--- src/rtl/score_pkg.sv ---
// score_pkg: shared constants for the score counter and its 7-segment decode
package score_pkg;
    localparam int BCD_W = 4;
    localparam logic [6:0] SEG_0     = 7'b1111110;
    localparam logic [6:0] SEG_1     = 7'b0110000;
    localparam logic [6:0] SEG_2     = 7'b1101101;
    localparam logic [6:0] SEG_3     = 7'b1111001;
    localparam logic [6:0] SEG_4     = 7'b0110011;
    localparam logic [6:0] SEG_5     = 7'b1011011;
    localparam logic [6:0] SEG_6     = 7'b1011111;
    localparam logic [6:0] SEG_7     = 7'b1110000;
    localparam logic [6:0] SEG_8     = 7'b1111111;
    localparam logic [6:0] SEG_9     = 7'b1110011;
    localparam logic [6:0] SEG_BLANK = 7'b0000000;
endpackage

--- src/rtl/bcd_to_seg7.sv ---
// bcd_to_seg7: one BCD digit to active-high a..g segments, illegal codes dark
module bcd_to_seg7
    import score_pkg::*;
(
    input  logic [BCD_W-1:0] bcd,
    output logic [6:0]       seg
);
    // pure lookup; codes 10..15 cannot occur but decode to blank for safety
    always_comb begin
        case (bcd)
            4'd0:    seg = SEG_0;
            4'd1:    seg = SEG_1;
            4'd2:    seg = SEG_2;
            4'd3:    seg = SEG_3;
            4'd4:    seg = SEG_4;
            4'd5:    seg = SEG_5;
            4'd6:    seg = SEG_6;
            4'd7:    seg = SEG_7;
            4'd8:    seg = SEG_8;
            4'd9:    seg = SEG_9;
            default: seg = SEG_BLANK;
        endcase
    end
endmodule

--- src/rtl/score_bcd_counter.sv ---
// score_bcd_counter: edge-triggered up/down BCD score with best tracking and 7-segment output
module score_bcd_counter
    import score_pkg::*;
#(
    parameter int DIGITS        = 2,
    parameter int WRAP          = 1,
    parameter int BLANK_LEADING = 0
) (
    input  logic                      clk,
    input  logic                      reset,
    input  logic                      dodge,
    input  logic                      crash,
    input  logic                      clear,
    output logic [BCD_W*DIGITS-1:0]   bcd,
    output logic [7*DIGITS-1:0]       seg,
    output logic [BCD_W*DIGITS-1:0]   best,
    output logic                      ovf,
    output logic                      unf
);
    localparam int W = BCD_W * DIGITS;

    logic         dodge_q, crash_q, ovf_q, ovf_d, unf_q, unf_d, up, dn;
    logic [W-1:0] bcd_q, bcd_d, best_q, best_d, inc, dec;
    logic [DIGITS:0] carry, borrow;

    assign carry[0]  = 1'b1;
    assign borrow[0] = 1'b1;

    genvar d;
    for (d = 0; d < DIGITS; d++) begin : g_dig
        logic [BCD_W-1:0] cur;
        logic [6:0]       raw;
        assign cur         = bcd_q[BCD_W*d +: BCD_W];
        assign carry[d+1]  = carry[d] & (cur == 4'd9);
        assign borrow[d+1] = borrow[d] & (cur == 4'd0);
        assign inc[BCD_W*d +: BCD_W] = !carry[d]  ? cur : (cur == 4'd9 ? 4'd0 : cur + 4'd1);
        assign dec[BCD_W*d +: BCD_W] = !borrow[d] ? cur : (cur == 4'd0 ? 4'd9 : cur - 4'd1);
        bcd_to_seg7 u_seg (.bcd(cur), .seg(raw));
        if (d == 0) begin : g_low
            assign seg[6:0] = raw;
        end else begin : g_high
            assign seg[7*d +: 7] = (BLANK_LEADING != 0 && bcd_q[W-1:BCD_W*d] == '0) ? SEG_BLANK : raw;
        end
    end

    // carry[DIGITS] means all nines, borrow[DIGITS] means zero; clear wins, simultaneous edges cancel
    always_comb begin
        up     = dodge & ~dodge_q;
        dn     = crash & ~crash_q;
        bcd_d  = clear      ? '0 :
                 (up && dn) ? bcd_q :
                 up         ? ((carry[DIGITS] && WRAP == 0) ? bcd_q : inc) :
                 dn         ? (borrow[DIGITS] ? bcd_q : dec) :
                              bcd_q;
        ovf_d  = ~clear & up & ~dn & carry[DIGITS];
        unf_d  = ~clear & dn & ~up & borrow[DIGITS];
        best_d = (bcd_d > best_q) ? bcd_d : best_q;
    end

    // state and edge history, cleared asynchronously
    always_ff @(posedge clk or posedge reset) begin
        if (reset) begin
            dodge_q <= 1'b0;
            crash_q <= 1'b0;
            bcd_q   <= '0;
            best_q  <= '0;
            ovf_q   <= 1'b0;
            unf_q   <= 1'b0;
        end else begin
            dodge_q <= dodge;
            crash_q <= crash;
            bcd_q   <= bcd_d;
            best_q  <= best_d;
            ovf_q   <= ovf_d;
            unf_q   <= unf_d;
        end
    end

    assign bcd  = bcd_q;
    assign best = best_q;
    assign ovf  = ovf_q;
    assign unf  = unf_q;
endmodule

--- config.mk ---
export PLATFORM = asap7
export DESIGN_NAME = score_bcd_counter
export DESIGN_NICKNAME = d
export VERILOG_FILES = /design/src/rtl/score_pkg.sv /design/src/rtl/bcd_to_seg7.sv /design/src/rtl/score_bcd_counter.sv
export SDC_FILE = /design/constraint.sdc
export NUM_CORES = 1
export LEC_CHECK = 0
export ABC_AREA = 0
export BUFFER_PORTS_ARGS = -buffer_cell BUFx2_ASAP7_75t_R
export CAP_MARGIN = 15
export CELL_PAD_IN_SITES_DETAIL_PLACEMENT = 1
export CELL_PAD_IN_SITES_GLOBAL_PLACEMENT = 2
export CORE_ASPECT_RATIO = 0.7
export CORE_MARGIN = 1
export CORE_UTILIZATION = 37
export CORNER = BC
export DETAILED_ROUTE_END_ITERATION = 16
export PLACE_DENSITY = 0.86
export SLEW_MARGIN = 0
export SYNTH_ARGS = -nofsm -noshare
export SYNTH_HDL_FRONTEND = slang
export SYNTH_SLANG_ARGS = --single-unit
--- constraint.sdc ---
# times in ps, capacitances in fF
create_clock -name clk -period 305 [get_ports clk]
set_input_delay 45.75 -clock clk [delete_from_list [all_inputs] [get_ports clk]]
set_output_delay 45.75 -clock clk [all_outputs]
set_load 0.5 [all_outputs]
[Word-level counts from Yosys, hierarchy flattened]
Memory sizes are Yosys's and may differ from the RTL's.
Cells that the tools add are included.
Operators by class
  reduce and logical (&&, ||, !) cells: 3
  eq/ne operators: 2
  add/sub/neg operators: 4
  $lt $le $gt $ge: 1
  muxes and demuxes: 11
  bitwise operators: 15
Operators with widths (number)
  $mux W8: 5
  $mux W4: 6
  $and A1 B1 Y1: 10
  $add A4 B1 Y4 const B: 2
  $eq A4 B4 Y1 const B: 2
  $gt A8 B8 Y1: 1
  $logic_not A4 Y1: 2
  $sub A4 B1 Y4 const B: 2
  $not A1 Y1: 5
  $logic_and A1 B1 Y1: 1
Word-level totals
  flip-flop bits (word level): 20
  memory bits (read-only): 224
  memories kept: 2
Memories
  (name not given): words 16, width 7, rd ports 1, clocked after Yosys merged registers in 0, write ports 0, line bcd_to_seg7.sv:10  | case (bcd)
  (name not given): words 16, width 7, rd ports 1, clocked after Yosys merged registers in 0, write ports 0, line bcd_to_seg7.sv:10

[Longest topological paths before layout]
Gate-level depths: netlist of the first run.
  depth after elaboration: 9
  gate-level depth with buffers: 11

[Modules after synthesis]
A second synthesis of the first run with hierarchy kept.
Unflattened totals
  cell total of the unflattened synthesis: 225
  area, all modules: 29.539 um^2
By module, submodules not included
  score_bcd_counter: instances 1, cells each 174, area each 23.751 um^2
  bcd_to_seg7 at g_dig[0].u_seg: instances 1, cells each 25, area each 2.974 um^2
  bcd_to_seg7 at g_dig[1].u_seg: instances 1, cells each 26, area each 2.814 um^2

[Worst setup path before layout of the first run]
No wires, ideal clock.
  path type: register -> register
  from: register crash_q
  to: register best_q[1] (netlist: best[1])
  library setup time: 14.7 ps
  arrival: 268.2 ps
  setup slack: 22.2 ps
  cell stages (with the launch flop): 11
  period minus slack after synthesis: 282.8 ps
  buffers on the path: 1
  cell sequence: DFFASRHQNx1 -> AND2x2 -> BUFx2 -> OR5x1 -> XNOR2x1 -> OR3x1 -> XNOR2x2 -> OA31x2 -> AO31x2 -> OR3x1 -> OA21x2
On the way
  word-level cells in the longest chain between the ends: 7
  elaborated cells between the ends (all ways): 8
  those cells by class: order compare: 1; mux: 4; bitwise: 2; reduce/logical: 1
Ends and longest elaborated chain
  start, declared: line score_bcd_counter.sv:22  | logic dodge_q, crash_q, ovf_q, ovf_d, unf_q, unf_d, up, dn;
  start signal, assigned: line score_bcd_counter.sv:71  | crash_q <= crash;
  $not A1 Y1 *: line score_bcd_counter.sv:49  | dn = crash & ~crash_q;
  $and A1 B1 Y1 *: line score_bcd_counter.sv:49
  $mux W8: line score_bcd_counter.sv:53  | dn ? (borrow[DIGITS] ? bcd_q : dec) :
  $mux W8: line score_bcd_counter.sv:52  | up ? ((carry[DIGITS] && WRAP == 0) ? bcd_q : inc) :
  $mux W8 *: line score_bcd_counter.sv:51  | (up && dn) ? bcd_q :
  $mux W8 *: line score_bcd_counter.sv:50  | bcd_d = clear ? '0 :
  $gt A8 B8 Y1: line score_bcd_counter.sv:57  | best_d = (bcd_d > best_q) ? bcd_d : best_q;
  end signal, assigned: line score_bcd_counter.sv:73  | best_q <= best_d;
  end, declared: line score_bcd_counter.sv:23  | logic [W-1:0] bcd_q, bcd_d, best_q, best_d, inc, dec;
Mark *: on every way between the ends. The rest lies on a longest branch, timed or not.
A chain may end at the register's enable or synchronous reset.

[Worst setup path in the final report of the first run]
  from: register bcd_q[1] (netlist: bcd[1])
  to: register best_q[5] (netlist: best[5])
On the way
  word-level cells in the longest chain between the ends: 8
  elaborated cells between the ends (all ways): 15
  those cells by class: add/sub: 2; order compare: 1; eq/ne: 1; mux: 9; bitwise: 1; reduce/logical: 1
Ends and longest elaborated chain
  start, declared: line score_bcd_counter.sv:23
  start signal, assigned: line score_bcd_counter.sv:65  | bcd_q <= '0;
  start signal, assigned: line score_bcd_counter.sv:72  | bcd_q <= bcd_d;
  $logic_not A4 Y1: line score_bcd_counter.sv:35  | assign borrow[d+1] = borrow[d] & (cur == 4'd0);
  $mux W4 or $and A1 B1 Y1 (tied branches): line score_bcd_counter.sv:37, score_bcd_counter.sv:35
  $mux W8 (2 in series): line score_bcd_counter.sv:53
  $mux W8 *: line score_bcd_counter.sv:52
  $mux W8 *: line score_bcd_counter.sv:51
  $mux W8 *: line score_bcd_counter.sv:50
  net bcd_d[6]: line score_bcd_counter.sv:23
  $gt A8 B8 Y1 *: line score_bcd_counter.sv:57
Mark *: on every way through the listed nets, which the timed path passes. The rest lies on a longest branch.

==> flow_metrics.env, run 1 <==
export IMPL_clock_fmax_mhz=3320
export IMPL_die_area_sq_um=114
export IMPL_detail_route_antenna_nets=0
export IMPL_start_util_pct=38.3
export IMPL_worstPathArrival_ps=325
export IMPL_synth_top_cell_by_area="DFFASRHQNx1"
export IMPL_hpwlAfterDp_microns=517
export IMPL_die_h_microns=9.22
export IMPL_startpoint="bcd[1]"
export IMPL_start_kind="register"
export IMPL_first_global_vias=2111
export IMPL_whs_path_depth=1
export IMPL_r2r_start="bcd[1]"
export IMPL_clk_pin_slew_worst_paths_ps=29
export IMPL_vias=2315
export IMPL_worstSetupPathType="register to register"
export IMPL_whs_endpoint="crash_q"
export IMPL_critical_path_slowest_cell="DFFASRHQNx1"
export IMPL_wl_m2_microns=287
export IMPL_min_period_over_period_pct=98.8
export IMPL_cts_buffer_depth=2
export IMPL_dpl_instance_area_sq_um=33.0
export IMPL_yosysUniqueCellTypes=45
export IMPL_endpoint_kind="register"
export IMPL_diodes=0
export IMPL_clkLatencyLatePin_ps=36
export IMPL_cts_tree="done"
export IMPL_clock_root_buffer="BUFx2"
export IMPL_syn_area_sq_um=27.6
export IMPL_worstHoldPathType="primary input to register"
export IMPL_drc=0
export IMPL_ys_seq_area_share_pct=27.5
export IMPL_fin_hold_ws_ps=8.32
export IMPL_gp_congestion=0.529
export IMPL_clkSinkCount=20
export IMPL_grt_pass1_wl_microns=1020
export IMPL_syn_area_per_cell_sq_um=0.127
export IMPL_drtIter0Drc=37
export IMPL_hold_violations=0
export IMPL_core_sq_um=72.0
export IMPL_top_layer_used="M5"
export IMPL_fin_area_sq_um=33.3
export IMPL_hp_start="crash"
export IMPL_wl_microns=652
export IMPL_slew_headroom_pct=59.1
export IMPL_std_cell_rows=26
export IMPL_wl_m3_microns=308
export IMPL_synth_common_cells="22 x INVx1, 21 x NAND2x1, 20 x DFFASRHQNx1"
export IMPL_synth_ff_type="DFFASRHQNx1"
export IMPL_via_per_inst=6.97
export IMPL_rsz0062_at_grt="false"
export IMPL_fin_crit_ps=301
export IMPL_path_buf_inv=2
export IMPL_p_per_area_nw_per_um2=7930
export IMPL_path_cells="BUFx6f, NAND2x2, OR5x1, AO32x1, AO221x2, INVx4, XNOR2x1, OA31x2, AO31x2, OR3x1, OA21x2"
export IMPL_synth_top_area_share_pct=27.5
export IMPL_synth_seq_cells=20
export IMPL_slowest_delay_ps=46
export IMPL_numCtsBuffers=3
export IMPL_crit_family="compound AO/OA/AOI/OAI gates"
export IMPL_num_io_pins=37
export IMPL_routedWlPerCell_microns=1.96
export IMPL_netlist_instances=217
export IMPL_drive_gt1_share_pct=41.4
export IMPL_holdBufCountCts=0
export IMPL_fin_util_pct=46.3
export IMPL_overflow=0
export IMPL_r2r_end="best[5]"
export IMPL_worstPathRequired_ps=329
export IMPL_grt_usage_pct=6.86
export IMPL_die_w_microns=12.3
export IMPL_tns_ps=0
export IMPL_crit_fanout=16
export IMPL_area_growth_synth_to_final_pct=21.0
export IMPL_tightest_slew_ps=131
export IMPL_async_flop_share_pct=100
export IMPL_drt_pass1_iterations=2
export IMPL_wl_m4_microns=42
export IMPL_ir_worst_vdd_v=0.00216
export IMPL_leakagePower_nw=20.7
export IMPL_setup_viol=0
export IMPL_drv_slew=0
export IMPL_skew_ps=3.40
export IMPL_ctsHtreeMaxLevel=1
export IMPL_synthTopCellsByArea="DFFASRHQNx1 28%, NAND2x1 6.7%, AO21x1 5.4%"
export IMPL_grt_max_degree=21
export IMPL_status="complete, no violations"
export IMPL_fill_cells=536
export IMPL_worstRegToRegCells=11
export IMPL_synth_most_common_cell="INVx1"
export IMPL_nets=286
export IMPL_rrSetupSlack_ps=4
export IMPL_maxCapViolations=0
export IMPL_ys_warn_count=1
export IMPL_portBuffers=36
## cell families (layout without fill, tap and decap cells)
logic type,after synthesis,count (layout),synth area share (%)
and+or+nand+nor,86,86,30.4
AOI/OAI and AO/OA,59,59,26.3
buffers and inverters,40,84,9.10
DFF,20,20,27.5
xor gates and xnor gates,11,11,6.51
other,1,20,0.159
## metrics by stage
| step | power, mW | setup slack (ps) | cells |
|---|---|---|---|
| final | 0.264 | 3.78 | 332 |
| after global routing | 0.273 | 0.432 | 332 |
| after CTS | 0.266 | 2.80 | 332 |
| after detailed placement | 0.217 | 4.76 | 328 |
| after global placement | 0.217 | 7.98 | 328 |
| after floorplan | 0.187 | 22.2 | 236 |
## metal layers
metal,track usage (%),vias to the layer above
M7,0,-
M6,0,0
M5,1.13,0
M4,1.81,22
M3,13.2,114
M2,17.1,1304
M1,-,875
## flip-flops by register name, indices dropped and copies added, names as in the netlist
name and cells:
bcd 8, best 8, crash_q 1, dodge_q 1
ovf 1, unf 1
## cells in the final DEF (no fill, tap or decap), drive strengths merged, types with 9 or more instances in the layout
master | Yosys | final
AO21 | 19 | 19
BUF | 15 | 58
DFFASRHQN | 20 | 20
INV | 25 | 26
NAND2 | 22 | 22
OA21 | 9 | 9
OA211 | 9 | 9
OR3 | 14 | 14
TIEHI | 1 | 20
XNOR2 | 10 | 10
## area by class of cell
| type | instances | area [sq um] | share of cell area [%] |
|---|---|---|---|
| Multi-Input combinational cell | 156 | 17.4 | 52.3 |
| Clock inverter | 1 | 0.0729 | 0.219 |
| Inverter | 25 | 1.18 | 3.54 |
| Sequential cell | 20 | 7.58 | 22.7 |
| Timing Repair Buffer | 55 | 4.46 | 13.4 |
| Tie cell | 20 | 0.875 | 2.62 |
| Tap cell | 52 | 1.52 | 4.55 |
| Clock buffer | 3 | 0.219 | 0.656 |
## worst max path at each step
stage               to  depth (start not counted)
6_report       best[5]                         11
5_1_grt        best[5]                         11
4_1_cts        best[5]                         11
3_5_place_dp   best[5]                         11
3_3_place_gp   best[1]                         11
2_1_floorplan  best[1]                         10
## timing repair
item / CTS / global route
gates resized for setup: 0 / 0
endpoints found under the setup margin: 0 / 7
setup buffers: 0 / 0
## power breakdown
part / switching [mW] / internal [mW]
logic: 0.0636 / 0.0661
registers: 0.00806 / 0.0774
clock network: 0.0339 / 0.0153
total: 0.106 / 0.159
(Power assumes the default switching activity.)
==> run 2: changes to the inputs <==
--- a/config.mk
+++ b/config.mk
@@ -10,7 +10,6 @@
 export CAP_MARGIN = 15
 export CELL_PAD_IN_SITES_DETAIL_PLACEMENT = 1
 export CELL_PAD_IN_SITES_GLOBAL_PLACEMENT = 2
-export CORE_ASPECT_RATIO = 0.7
 export CORE_MARGIN = 1
 export CORE_UTILIZATION = 37
 export CORNER = BC
==> flow_metrics.env, run 2 (synthesis results as in run 1) <==
export IMPL_fin_crit_ps=300
export IMPL_die_h_microns=10.6
export IMPL_hpwlAfterDp_microns=499
export IMPL_setup_viol=0
export IMPL_worstRegToRegCells=11
export IMPL_nets=291
export IMPL_swShare_pct=38.8
export IMPL_wl_m2_microns=247
export IMPL_wl_m3_microns=325
export IMPL_r2r_start="bcd[3]"
export IMPL_p_seq_share_pct=32.1
export IMPL_clkLatencyLatePin_ps=34
export IMPL_rsz0062_at_grt="false"
export IMPL_worstPathArrival_ps=323
export IMPL_grt_usage_pct=6.80
export IMPL_cts_resized=0
export IMPL_cts_buffer_depth=2
export IMPL_worstPathRequired_ps=328
export IMPL_slowest_delay_ps=51
export IMPL_seqCellArea_sq_um=7.58
export IMPL_maxCapViolations=0
export IMPL_drt_pass1_iterations=4
export IMPL_whs_path_depth=1
export IMPL_core_sq_um=71.9
export IMPL_leakagePower_nw=21.4
export IMPL_clock_root_buffer="BUFx2"
export IMPL_grt_pass1_wl_microns=1000
export IMPL_worstSetupPathType="register to register"
export IMPL_r2r_end="best[6]"
export IMPL_ir_worst_vdd_v=0.00183
export IMPL_die_area_sq_um=113
export IMPL_diodes=0
export IMPL_drive_gt1_share_pct=42.3
export IMPL_num_io_pins=37
export IMPL_skew_ps=2.88
export IMPL_rrSetupSlack_ps=5
export IMPL_comb_power_share_pct=51.2
export IMPL_endpoint_kind="register"
export IMPL_critical_path_slowest_cell="DFFASRHQNx1"
export IMPL_cts_setup_buffers=0
export IMPL_numCtsBuffers=3
export IMPL_final_cell_mix="39 x BUFx2, 22 x INVx1, 21 x NAND2x1"
export IMPL_fill_cells=508
export IMPL_die_w_microns=10.6
export IMPL_drv_slew=0
export IMPL_area_growth_synth_to_final_pct=23.5
export IMPL_clk_pin_slew_worst_paths_ps=25
export IMPL_p_int_mw=0.160
export IMPL_crit_fanout=16
export IMPL_final_common_cell="BUFx2"
export IMPL_gp_congestion=0.575
export IMPL_whs_endpoint="crash_q"
export IMPL_status="complete, no violations"
export IMPL_cts_tree="done"
export IMPL_hp_start="crash"
export IMPL_fin_area_sq_um=34.0
export IMPL_first_global_vias=2160
export IMPL_fin_hold_ws_ps=10.2
export IMPL_vias=2327
export IMPL_wl_microns=636
export IMPL_min_period_over_period_pct=98.4
export IMPL_worstHoldPathType="primary input to register"
export IMPL_start_util_pct=38.3
export IMPL_p_per_area_nw_per_um2=7690
export IMPL_routedWlPerCell_microns=1.84
export IMPL_drtIter0Drc=74
export IMPL_overflow=0
export IMPL_drc=0
export IMPL_path_cells="BUFx6f, INVx2, OR5x1, AO32x1, AO221x2, INVx4, XNOR2x1, OA31x2, AO31x2, OR3x1, OA21x2"
export IMPL_dpl_instance_area_sq_um=33.3
export IMPL_start_kind="register"
export IMPL_portBuffers=36
export IMPL_grt_max_degree=21
export IMPL_multiInputGateArea_sq_um=17.4
export IMPL_detail_route_antenna_nets=0
export IMPL_pwr_share_clk_pct=16.7
export IMPL_clkSinkCount=20
export IMPL_via_per_inst=6.73
export IMPL_hold_violations=0
export IMPL_tns_ps=0
export IMPL_p_total_mw=0.262
export IMPL_ctsHtreeMaxLevel=1
export IMPL_std_cell_rows=31
export IMPL_startpoint="bcd[3]"
export IMPL_clock_fmax_mhz=3330
export IMPL_tightest_slew_ps=126
export IMPL_slew_headroom_pct=60.5
export IMPL_wl_m4_microns=47
export IMPL_holdBufCountCts=0
export IMPL_p_sw_mw=0.102
[run 2: cell count changes in the layout (fill, tap and decap cells not counted), sizes merged]
cell,change
BUF,+5
INV,-1
[run 2: per-stage QoR]
| step | util [%] | cells | setup slack, ps |
|---|---|---|---|
| 2_1_floorplan | - | 236 | 22.2 |
| 3_3_place_gp | 46.4 | 338 | 8.60 |
| 3_5_place_dp | 46.4 | 338 | 7.15 |
| 4_1_cts | 46.7 | 341 | 6.05 |
| 5_1_grt | 47.4 | 346 | 0.0985 |
| 6_report | 47.4 | 346 | 4.83 |
[run 2: worst max-delay path by stage]
stage	endpoint	slack (ps)	cells after the start
finish	best[6]	5	11
global route	best[6]	0.1	11
CTS	best[6]	6	10
detailed placement	best[1]	7	11
global placement	best[1]	9	11
floorplan	best[1]	22	10
[run 2: layer usage]
metal  share of wire, %  vias to the layer above  track usage (%)
M1                    -                      884                -
M2                   39                     1311             15.6
M5                  2.5                        0             1.43
M7                    0                        -                0
M6                    0                        0                0
M4                  7.4                       27             1.71
M3                   51                      105             14.1
[run 2: final cells by class]
class,instances,share of cell area [%]
tap,62,5.31
multi-input combinational,156,51.2
tie,20,2.57
sequential,20,22.3
inverter,25,3.47
timing repair buffer,60,14.6
clock buffer,3,0.642
[run 2: power by group through the flow]
stage	Combinational [mW]	Clock (mW)	Sequential, mW
after floorplan	0.102	0	0.0852
after global placement	0.129	0	0.0868
after detailed placement	0.130	0	0.0869
after CTS	0.130	0.0442	0.0847
after global routing	0.140	0.0465	0.0845
final	0.134	0.0437	0.0840
[run 2: critical path, delay by kind of cell (launching register included)]
kind	cells	cell delay, ps
AOI/OAI and AO/OA	5	122
DFF	1	51
and+or+nand+nor	2	50
buffers and inverters	3	41
xor gates and xnor gates	1	19
